--- src/rtl/univ_shift_reg.sv ---
// univ_shift_reg: parametrised universal shift register.
// Parallel load, shift right or left, a per-word shift counter
// that saturates at WIDTH, a drained flag and a one-cycle done pulse.
// Optional rotate mode is built when UNIV_SHIFT_ROTATE_EN is defined.
module univ_shift_reg #(
  parameter int                WIDTH     = 8,
  parameter logic [WIDTH-1:0]  RESET_VAL = '0,
  localparam int               CW        = $clog2(WIDTH + 1)
) (
  input  logic             clk,
  input  logic             rst,
  input  logic             load,
  input  logic             shift,
  input  logic             dir,
  input  logic [WIDTH-1:0] d,
  input  logic             si_r,
  input  logic             si_l,
`ifdef UNIV_SHIFT_ROTATE_EN
  input  logic             rot,
`endif
  output logic [WIDTH-1:0] q,
  output logic             so,
  output logic [CW-1:0]    cnt,
  output logic             drained,
  output logic             done
);

  localparam logic [CW-1:0] CNT_MAX  = CW'(WIDTH);
  localparam logic [CW-1:0] CNT_LAST = CW'(WIDTH - 1);

  logic [WIDTH-1:0] q_q, q_d;
  logic [CW-1:0]    cnt_q, cnt_d;
  logic             done_q, done_d;
  logic             in_r, in_l;

  // Next-state: load beats shift; otherwise hold. done is only raised
  // by the shift that takes the count from WIDTH-1 to WIDTH.
  always_comb begin
    q_d    = q_q;
    cnt_d  = cnt_q;
    done_d = 1'b0;
    in_r   = si_r;
    in_l   = si_l;
`ifdef UNIV_SHIFT_ROTATE_EN
    // Rotation feeds back the bit that is leaving the register.
    if (rot) begin
      in_r = q_q[0];
      in_l = q_q[WIDTH-1];
    end
`endif
    if (load) begin
      q_d   = d;
      cnt_d = '0;
    end else if (shift) begin
      q_d = dir ? {q_q[WIDTH-2:0], in_l} : {in_r, q_q[WIDTH-1:1]};
      if (cnt_q < CNT_MAX)
        cnt_d = cnt_q + CW'(1);
      done_d = (cnt_q == CNT_LAST);
    end
  end

  // State registers with synchronous reset overriding load/shift.
  always_ff @(posedge clk) begin
    if (rst) begin
      q_q    <= RESET_VAL;
      cnt_q  <= '0;
      done_q <= 1'b0;
    end else begin
      q_q    <= q_d;
      cnt_q  <= cnt_d;
      done_q <= done_d;
    end
  end

  assign q       = q_q;
  assign cnt     = cnt_q;
  assign done    = done_q;
  assign drained = (cnt_q == CNT_MAX);
  assign so      = dir ? q_q[WIDTH-1] : q_q[0];

endmodule

--- config.mk ---
export PLATFORM = ihp-sg13g2
export DESIGN_NAME = univ_shift_reg
export DESIGN_NICKNAME = d
export VERILOG_FILES = /design/src/rtl/univ_shift_reg.sv
export SDC_FILE = /design/constraint.sdc
export NUM_CORES = 1
export LEC_CHECK = 0
export BUFFER_PORTS_ARGS = -buffer_cell sg13g2_buf_2
export CORE_AREA = 18 18 81 84
export DETAILED_ROUTE_END_ITERATION = 16
export DIE_AREA = 0 0 99 102
export PLACE_DENSITY = 0.68
export SYNTH_ARGS = -nofsm -noshare
export SYNTH_HDL_FRONTEND = slang
export SYNTH_SLANG_ARGS = --single-unit
--- constraint.sdc ---
create_clock -name clk -period 0.8 [get_ports clk]
set_input_delay 0.08 -clock clk [delete_from_list [all_inputs] [get_ports clk]]
set_output_delay 0.08 -clock clk [all_outputs]
set_load 0.005 [all_outputs]
==> metrics.md, run 1 <==
| Metric | Value |
|---|---|
| Share of the yosys chip area belonging to registers | 0.446 |
| Drt total wl | 2770 um |
| Vias/cell | 5.08 |
| Die H | 102 um |
| Worst setup margin | 0.0559 ns |
| Synth-to-layout area growth | 23.1% |
| Final period util | 0.930 |
| Clk pin slew, worst setup/hold paths | 0.07 ns |
| Rel. slew slack | 0.936 |
| First-pass GRT wire length | 4440 um |
| Clock sink count | 13 |
| Gr usage total | 0.0398 |
| Final setup viols | 0 |
| Cell variety after synth | 24 |
| Post-CTS Resized | 0 |
| Syn Area/Cell | 16.2 sq um |
| Final min period | 0.744 ns |
| Finished Cell Area | 1760 sq um |
| Critical Path RT | 0.72 ns |
| HP Class | in2reg |
| Max clock buf depth | 2 |
| Synth area leader | dfrbpq_1 |
| CP Max Fanout | 6 |
| Max-fanout violation count | 0 |
| CTS tree | done |
| Worst slack at placement | 0.0908 ns |
| Post-CTS Setup Bufs | 0 |
| Total congestion overflow | 0 |
| Max_cap viols | 0 |
| Clock Latency Late Sink | 0.17 ns |
| I/O Buffers | 29 |
| Clock Skews | 0.00178 ns |
| Fill count | 270 |
| Antenna violations before repair | 0 |
| Post-Syn Instances | 88 |
| Maximum vdd drop | 5.78 mV |
| CTS root buf | buf_2 |
| Die area | 10100 sq um |
| DP HPWL | 2290 um |
| Initial Utilization | 0.357 |
| Mapped cell area | 1430 sq um |
| Pin count of the biggest net entering global routing | 9 |
| CP Class | reg2out |
| Pwr Total | 1.31 mW |
| Core Area | 4010 sq um |
| Number of global-route vias before repair | 710 |
| GPL Wtd Cong | 0.477 |
| Top-Level Pins | 30 |
| Number of antenna diodes | 0 |
| Die extent in x | 99 um |
| YS warnings | 1 |
| Final hold viol count | 0 |
| Post-DP Area | 1720 sq um |
| Share of layout cells above drive strength 1 | 0.323 |
| Wire per inst | 20.8 um |
| Post-CTS Hold Buffers | 0 |
| Synth Register Bits | 13 |
| DP Cell Count | 129 |
| Final Max Slew Viols | 0 |
| Tap cells | 0 |
| FP Rows | 17 |
| Fmax | 1340 MHz |
| Commonest non-fill, non-tap cell in the layout | buf_2 |
| Fin cells | 133 |
| Run status | finished clean |
| LEAKAGE | 144 nW |
| Dominant cells by area after synthesis | dfrbpq_1 (45%), o21ai_1 (11%), a22oi_1 (6.1%), nor2b_1 (5.7%), nand2b_1 (5.1%) |
| Num CTS Buffers | 3 |
| CP endpoint kind | output pin |
| RSZ-0062 raised after global routing | false |
| Final core occ | 0.439 |
| Setup TNS | 0 ns |
| Pwr per Cell Area | 742 nW/um^2 |
| ANT nets after route | 0 |
| Ys flop type | dfrbpq_1 |
| Initial DRC Count | 32 |
| Setup crit start kind | register |
| Pre-antenna DRT Iters | 2 |
| Nets@finish | 149 |
| Drt drc | 0 |
| Htree depth | 1 |
| Worst-margin pin slew | 0.162 ns |
| Via count | 676 |
| Crit path DAT | 0.66 ns |
| Most frequent cells in the layout | buf_2 (35), o21ai_1 (17), tiehi (13) |
| Hold Slack | 0.117 ns |
| Share of the synthesized area in the top cell type | 0.446 |
-- synth_stat cells, types with 2 or more instances --
library cell	count
o21ai_1	17
a22oi_1	8
and2_1	7
xor2_1	2
nand2b_1	8
nand3b_1	2
dfrbpq_1	13
nor2_1	2
nor2b_1	9
buf_8	3
a21oi_1	2
buf_4	2
inv_1	2
-- cell type report --
type	count	area [sq um]	area share
inverters	3	21.8	0.0124
flip-flops and latches	13	642	0.365
repair buffers	34	305	0.173
multi-input cells	66	664	0.377
tie cells	13	94.3	0.0536
clock inverters	1	5.44	0.00309
clock buffers	3	27.2	0.0155
-- where the power goes --
| part | switching (mW) | internal (mW) |
|---|---|---|
| Sequential | 0.0209 | 0.908 |
| Combinational | 0.0774 | 0.0895 |
| Clock | 0.131 | 0.0792 |
| Total | 0.230 | 1.08 |
-- worst paths after layout --
kind / startpoint / end / slack [ns] / cells past startpoint
max reg2reg: cnt[0]$_SDFFE_PP0P_ / cnt[2]$_SDFFE_PP0P_ / 0.11 / 3
min: shift / done$_SDFF_PP0_ / 0.12 / 3
max: cnt[0]$_SDFFE_PP0P_ / drained / 0.06 / 2
min reg2reg: cnt[3]$_SDFFE_PP0P_ / cnt[3]$_SDFFE_PP0P_ / 0.34 / 2
-- sequential cells by signal, summed over array words and instances, names as in the netlist --
register	flops
done	1
cnt	4
q	8
-- metal layers --
metal / global-route usage / share of wire / wire length, um / up-vias
Metal1: - / - / - / 389
Metal2: 0.110 / 0.62 / 1710 / 285
Metal3: 0.0550 / 0.38 / 1050 / 2
Metal4: 0 / 0.00036 / 1 / 0
Metal5: 0 / 0 / 0 / -
-- critical path: stages, from the launching register on --
cell	delay [ns]
dfrbpq_2	0.23
nor4_1	0.16
buf_2	0.11
-- cells by family after synthesis --
| group | share of synthesized area |
|---|---|
| AOI/OAI and AO/OA | 0.181 |
| and+or+nand+nor | 0.250 |
| buffers and inverters | 0.0850 |
| xor gates and xnor gates | 0.0203 |
| muxes | 0.0127 |
| DFF | 0.446 |
| other | 0.00508 |
Power figures use the tool's default switching activity.
==> inputs of run 2 (changes only) <==
--- a/config.mk
+++ b/config.mk
@@ -7,9 +7,10 @@
 export LEC_CHECK = 0
 export BUFFER_PORTS_ARGS = -buffer_cell sg13g2_buf_2
 export CORE_AREA = 18 18 81 84
+export CTS_BUF_LIST = sg13g2_buf_8
 export DETAILED_ROUTE_END_ITERATION = 16
 export DIE_AREA = 0 0 99 102
-export PLACE_DENSITY = 0.68
+export PLACE_DENSITY = 0.66
 export SYNTH_ARGS = -nofsm -noshare
 export SYNTH_HDL_FRONTEND = slang
 export SYNTH_SLANG_ARGS = --single-unit
==> constraint.sdc (replaced) <==
create_clock -name clk -period 0.9 [get_ports clk]
set_input_delay 0.09 -clock clk [delete_from_list [all_inputs] [get_ports clk]]
set_output_delay 0.09 -clock clk [all_outputs]
set_load 0.005 [all_outputs]
==> metrics.md, run 2 (synthesized netlist as in run 1, its figures left out) <==
| Metric | Value |
|---|---|
| Max clock buf depth | 2 (unchanged) |
| Num CTS Buffers | 3 (unchanged) |
| Final setup viols | 0 (unchanged) |
| CTS tree | done |
| Run status | finished clean |
| Worst hold endpoint | q[7]$_SDFFE_PP0P_ |
| Core Area | 4010 sq um (unchanged) |
| Maximum vdd drop | 4.12 mV (-29%) |
| Initial Utilization | 0.357 (unchanged) |
| Vias/cell | 5.23 (+2.8%) |
| Max layer used | Metal4 |
| Pin count of the biggest net entering global routing | 9 (unchanged) |
| R2R Setup Slk | 0.17 ns (+0.06 ns) |
| Clock Latency Late Sink | 0.13 ns (-0.04 ns) |
| Worst-margin pin slew | 0.188 ns (+0.0264 ns) |
| Post-CTS Setup Bufs | 0 (unchanged) |
| Commonest non-fill, non-tap cell in the layout | buf_2 |
| Final period util | 0.809 |
| Nets@finish | 149 (unchanged) |
| Clock Skews | 0.00126 ns (-0.000523 ns) |
| Die H | 102 um (unchanged) |
| Setup crit start kind | register |
| Clk pin slew, worst setup/hold paths | 0.03 ns (-0.04 ns) |
| Final Max Slew Viols | 0 (unchanged) |
| Clock sink count | 13 (unchanged) |
| Final min period | 0.728 ns |
| Crit path DAT | 0.73 ns (+0.07 ns) |
| WL Metal3 | 1160 um (+10%) |
| HP Class | in2reg |
| CP Max Fanout | 6 (unchanged) |
| Die extent in x | 99 um (unchanged) |
| Final hold viol count | 0 (unchanged) |
| Pwr per Cell Area | 769 nW/um^2 (+3.5%) |
| WP buf/inv | 0 (-1) |
| Max-fanout violation count | 0 (unchanged) |
| CP Class | reg2reg |
| Wire per inst | 21.6 um (+3.9%) |
| Most frequent cells in the layout | buf_2 (29), o21ai_1 (17), dfrbpq_1 (13), tiehi (13), nor2b_1 (9) |
| RSZ-0062 raised after global routing | false |
| R2R Path Start | cnt[0]$_SDFFE_PP0P_ |
| Max_cap viols | 0 (unchanged) |
| Die area | 10100 sq um (unchanged) |
| Reg2Reg Depth | 3 (unchanged) |
| R2R Path End | cnt[2]$_SDFFE_PP0P_ |
| Pre-antenna DRT Iters | 4 (+2) |
| Total congestion overflow | 0 (unchanged) |
| FP Rows | 17 (unchanged) |
| I/O Buffers | 29 (unchanged) |
| Top-Level Pins | 30 (unchanged) |
| Hold Slack | 0.173 ns (+0.0568 ns) |
| CTS root buf | buf_8 |
| Htree depth | 1 (unchanged) |
| First-pass GRT wire length | 4620 um (+4.1%) |
| Worst path slowest cell | dfrbpq_1 |
| ANT nets after route | 0 (unchanged) |
| Share of layout cells above drive strength 1 | 0.278 (-0.0451) |
| Hold Path Origin | d[7] |
| Antenna violations before repair | 0 (unchanged) |
| Number of antenna diodes | 0 (unchanged) |
| DP HPWL | 2270 um (-0.93%) |
| Number of global-route vias before repair | 733 (+3.2%) |
| Initial DRC Count | 26 (-19%) |
| GPL Wtd Cong | 0.477 (-0.13%) |
| Tap cells | 0 (unchanged) |
| DR WL Metal4 | 10 um (+900%) |
| Post-CTS Resized | 0 (unchanged) |
| Critical Path RT | 0.90 ns (+0.18 ns) |
| Top delay family on crit path | simple AND/OR/NAND/NOR gates |
| LEAKAGE | 143 nW (-0.60%) |
| Synth-to-layout area growth | 25.4% |
| Slowest Stage Delay on Critical Path | 0.24 ns (about the same) |
| Post-CTS Hold Buffers | 0 (unchanged) |
| Rel. slew slack | 0.925 (-0.0105) |
| Crit path cell chain | nand2_1 -> or3_1 -> a21oi_1 |
| CP endpoint kind | register |
| WHS Path Cells | 3 (unchanged) |
| Drt drc | 0 (unchanged) |
| Fmax | 1370 MHz |
| Max reg flops | 8 (unchanged) |
| Final core occ | 0.447 (+0.00814) |
| Via count | 695 (+2.8%) |
| Gr usage total | 0.0412 (+0.00136) |
| Drt total wl | 2880 um (+3.9%) |
| Setup TNS | 0 ns (unchanged) |
| Routed length on Metal2 | 1710 um (-0.53%) |
==> run 2: changes by cell type in the layout (fill, tap and decap cells not counted) <==
cell,delta
buf_1,+3
buf_2,-6
buf_8,+3
dfrbpq_1,+3
dfrbpq_2,-3
==> run 2: tightest hold or removal path: stages <==
cell     delay, ns
buf_2         0.05
a22oi_1       0.06
o21ai_1       0.04
==> run 2: cell type report <==
type | instances | area, sq um
Fill cell | 269 | 2220
Timing Repair Buffer | 34 | 299
Tie cell | 13 | 94.3
Sequential cell | 13 | 637
Clock inverter | 1 | 5.44
Inverter | 3 | 21.8
Multi-Input combinational cell | 66 | 664
Clock buffer | 3 | 70.8
==> run 2: how the worst max path moves through the flow <==
stage | depth (start not counted) | start | to
floorplan | 3 | cnt[0]$_SDFFE_PP0P_ | cnt[2]$_SDFFE_PP0P_
finish | 3 | cnt[0]$_SDFFE_PP0P_ | cnt[2]$_SDFFE_PP0P_
global placement | 5 | load | q[5]$_SDFFE_PP0P_
CTS | 3 | cnt[0]$_SDFFE_PP0P_ | cnt[2]$_SDFFE_PP0P_
global route | 3 | cnt[0]$_SDFFE_PP0P_ | cnt[2]$_SDFFE_PP0P_
detailed placement | 5 | rst | q[4]$_SDFFE_PP0P_
==> run 2: per-stage QoR <==
| step | cell area [sq um] | worst slack (ns) | total power [mW] | instances |
|---|---|---|---|---|
| finish | 1790 | 0.172 | 1.38 | 133 |
| global route | 1790 | 0.130 | 1.42 | 133 |
| CTS | 1790 | 0.160 | 1.39 | 133 |
| detailed placement | 1720 | 0.163 | 0.988 | 129 |
| global placement | 1720 | 0.175 | 0.986 | 129 |
| floorplan | 1520 | 0.236 | 0.937 | 100 |
==> run 2: power breakdown <==
group	internal, mW	total, mW	switching, mW
sequential	0.815	0.833	0.0184
clock	0.250	0.396	0.146
combinational	0.0781	0.149	0.0704
total	1.14	1.38	0.235
==> run 2: layer usage <==
| layer | global-route usage | vias to the layer above |
|---|---|---|
| Metal5 | 0 | - |
| Metal3 | 0.0598 | 4 |
| Metal4 | 0 | 0 |
| Metal1 | - | 393 |
| Metal2 | 0.110 | 298 |
==> inputs of run 3 (changes only) <==
==> constraint.sdc (replaced) <==
create_clock -name clk -period 0.8 [get_ports clk]
set_input_delay 0.08 -clock clk [delete_from_list [all_inputs] [get_ports clk]]
set_output_delay 0.08 -clock clk [all_outputs]
set_load 0.005 [all_outputs]
==> metrics.md, run 3 (synthesized netlist as in run 1, its figures left out) <==
| Metric | Value |
|---|---|
| Run status | finished clean |
| Num CTS Buffers | 3 (unchanged) |
| Final setup viols | 0 (unchanged) |
| Final Max Slew Viols | 0 (unchanged) |
| Crit path DAT | 0.72 ns (about the same) |
| WP buf/inv | 0 (unchanged) |
| Max_cap viols | 0 (unchanged) |
| Vias/cell | 5.50 (+5.2%) |
| Die extent in x | 99 um (unchanged) |
| Drt drc | 0 (unchanged) |
| Multi-input logic area | 664 sq um (unchanged) |
| Worst-margin pin slew | 0.189 ns (+0.000973 ns) |
| Number of global-route vias before repair | 739 (+0.82%) |
| Final hold viol count | 0 (unchanged) |
| Pwr per Cell Area | 860 nW/um^2 (+12%) |
| Via count | 731 (+5.2%) |
| Reg2Reg Depth | 3 (unchanged) |
| Fmax | 1400 MHz (+1.8%) |
| Post-CTS Resized | 0 (unchanged) |
| Hold Path Origin | d[7] |
| Htree depth | 1 (unchanged) |
| CP endpoint kind | register |
| Final core occ | 0.448 (+0.00136) |
| Pre-antenna DRT Iters | 4 (unchanged) |
| ANT nets after route | 0 (unchanged) |
| Commonest non-fill, non-tap cell in the layout | buf_2 |
| CP Max Fanout | 6 (unchanged) |
| Fin cells | 133 (unchanged) |
| LEAKAGE | 143 nW (+0.14%) |
| GPL Wtd Cong | 0.476 (-0.19%) |
| Most frequent cells in the layout | buf_2 (32), o21ai_1 (17), dfrbpq_1 (13), tiehi (13), nor2b_1 (9) |
| Post-CTS Setup Bufs | 0 (unchanged) |
| Finished Cell Area | 1800 sq um (+0.30%) |
| Clock Skews | 0.000154 ns (-0.00110 ns) |
| Clock sink count | 13 (unchanged) |
| Top-Level Pins | 30 (unchanged) |
| Nets@finish | 149 (unchanged) |
| Gr usage total | 0.0409 (-0.000313) |
| Top delay family on crit path | simple AND/OR/NAND/NOR gates |
| Share of layout cells above drive strength 1 | 0.301 (+0.0226) |
| Worst path slowest cell | dfrbpq_1 |
| Crit path cell chain | nand2_1 -> or3_1 -> a21oi_1 |
| Clock Latency Late Sink | 0.13 ns (about the same) |
| CTS root buf | buf_8 |
| Max-fanout violation count | 0 (unchanged) |
| Tap cells | 0 (unchanged) |
| R2R Path Start | cnt[0]$_SDFFE_PP0P_ |
| Register area | 637 sq um (unchanged) |
| CP Class | reg2reg |
| Worst hold endpoint | q[7]$_SDFFE_PP0P_ |
| Max reg flops | 8 (unchanged) |
| R2R Setup Slk | 0.09 ns (-0.09 ns) |
| FP Rows | 17 (unchanged) |
| Setup TNS | 0 ns (unchanged) |
| RSZ-0062 raised after global routing | false |
| Maximum vdd drop | 18.0 mV (+340%) |
| WHS Path Cells | 3 (unchanged) |
| Die area | 10100 sq um (unchanged) |
| Wire per inst | 21.6 um (about the same) |
| Final min period | 0.715 ns (-0.0130 ns) |
| Clk pin slew, worst setup/hold paths | 0.03 ns (about the same) |
| DP Cell Count | 129 (unchanged) |
| Max clock buf depth | 2 (unchanged) |
| Pin count of the biggest net entering global routing | 9 (unchanged) |
| HP Class | in2reg |
| Rel. slew slack | 0.925 (about the same) |
| Die H | 102 um (unchanged) |
| I/O Buffers | 29 (unchanged) |
| Total congestion overflow | 0 (unchanged) |
| Setup crit start kind | register |
| Number of antenna diodes | 0 (unchanged) |
| Post-CTS Hold Buffers | 0 (unchanged) |
| R2R Path End | cnt[2]$_SDFFE_PP0P_ |
| DP HPWL | 2340 um (+3.0%) |
| Final period util | 0.894 (+0.0848) |
| Synth-to-layout area growth | 25.8% |
| CTS tree | done |
| Post-DP Area | 1720 sq um (+0.32%) |
| Slowest Stage Delay on Critical Path | 0.23 ns (about the same) |
| Fill count | 267 (-0.74%) |
| Initial Utilization | 0.357 (unchanged) |
| Initial DRC Count | 38 (+46%) |
| Core Area | 4010 sq um (unchanged) |
| Antenna violations before repair | 0 (unchanged) |
| Critical Path RT | 0.80 ns (-0.10 ns) |
| First-pass GRT wire length | 4440 um (-3.9%) |
| Drt total wl | 2870 um (about the same) |
## run 3: cell types whose count changed in the layout (fill, tap and decap cells not counted)
cell   before  now
buf_1       5    2
buf_2      29   32
## run 3: per-layer routing
metal   up-vias  GRT usage  wire (um)  share of wire
Metal2      330      0.109       1660           0.58
Metal4        0          0         18         0.0063
Metal1      395          -          -              -
Metal5        -          0          0              0
Metal3        6     0.0595       1190           0.42
## run 3: stage by stage
step	setup WS [ns]	power, mW	hold slack (ns)
2_1_floorplan	0.136	1.05	0.185
3_3_place_gp	0.126	1.11	0.291
3_5_place_dp	0.101	1.12	0.300
4_1_cts	0.0862	1.55	0.167
5_1_grt	0.0644	1.60	0.178
6_report	0.0850	1.55	0.168
## run 3: final cells by class
cell class                      count  area share
Multi-Input combinational cell     66       0.369
Sequential cell                    13       0.354
Timing Repair Buffer               34       0.170
Tie cell                           13      0.0525
Clock buffer                        3      0.0394
Inverter                            3      0.0121
Clock inverter                      1     0.00303
## run 3: worst max path at each step
stage,from,to,cells past startpoint
6_report,cnt[0]$_SDFFE_PP0P_,cnt[2]$_SDFFE_PP0P_,3
5_1_grt,cnt[1]$_SDFFE_PP0P_,cnt[2]$_SDFFE_PP0P_,3
4_1_cts,cnt[0]$_SDFFE_PP0P_,drained,2
3_5_place_dp,cnt[0]$_SDFFE_PP0P_,cnt[2]$_SDFFE_PP0P_,3
3_3_place_gp,cnt[0]$_SDFFE_PP0P_,cnt[2]$_SDFFE_PP0P_,3
2_1_floorplan,cnt[0]$_SDFFE_PP0P_,cnt[2]$_SDFFE_PP0P_,3
## run 3: power breakdown
part | switching [mW] | total, mW | internal (mW)
combinational | 0.0809 | 0.171 | 0.0896
sequential | 0.0195 | 0.936 | 0.917
clock | 0.159 | 0.439 | 0.281
total | 0.259 | 1.55 | 1.29
## run 3: worst register-to-register path, delay by kind of cell (launching register included)
kind | cells | stage delay, ns
AND/OR/NAND/NOR | 2 | 0.30
flip-flops | 1 | 0.23
AO/OA/AOI/OAI | 1 | 0.07
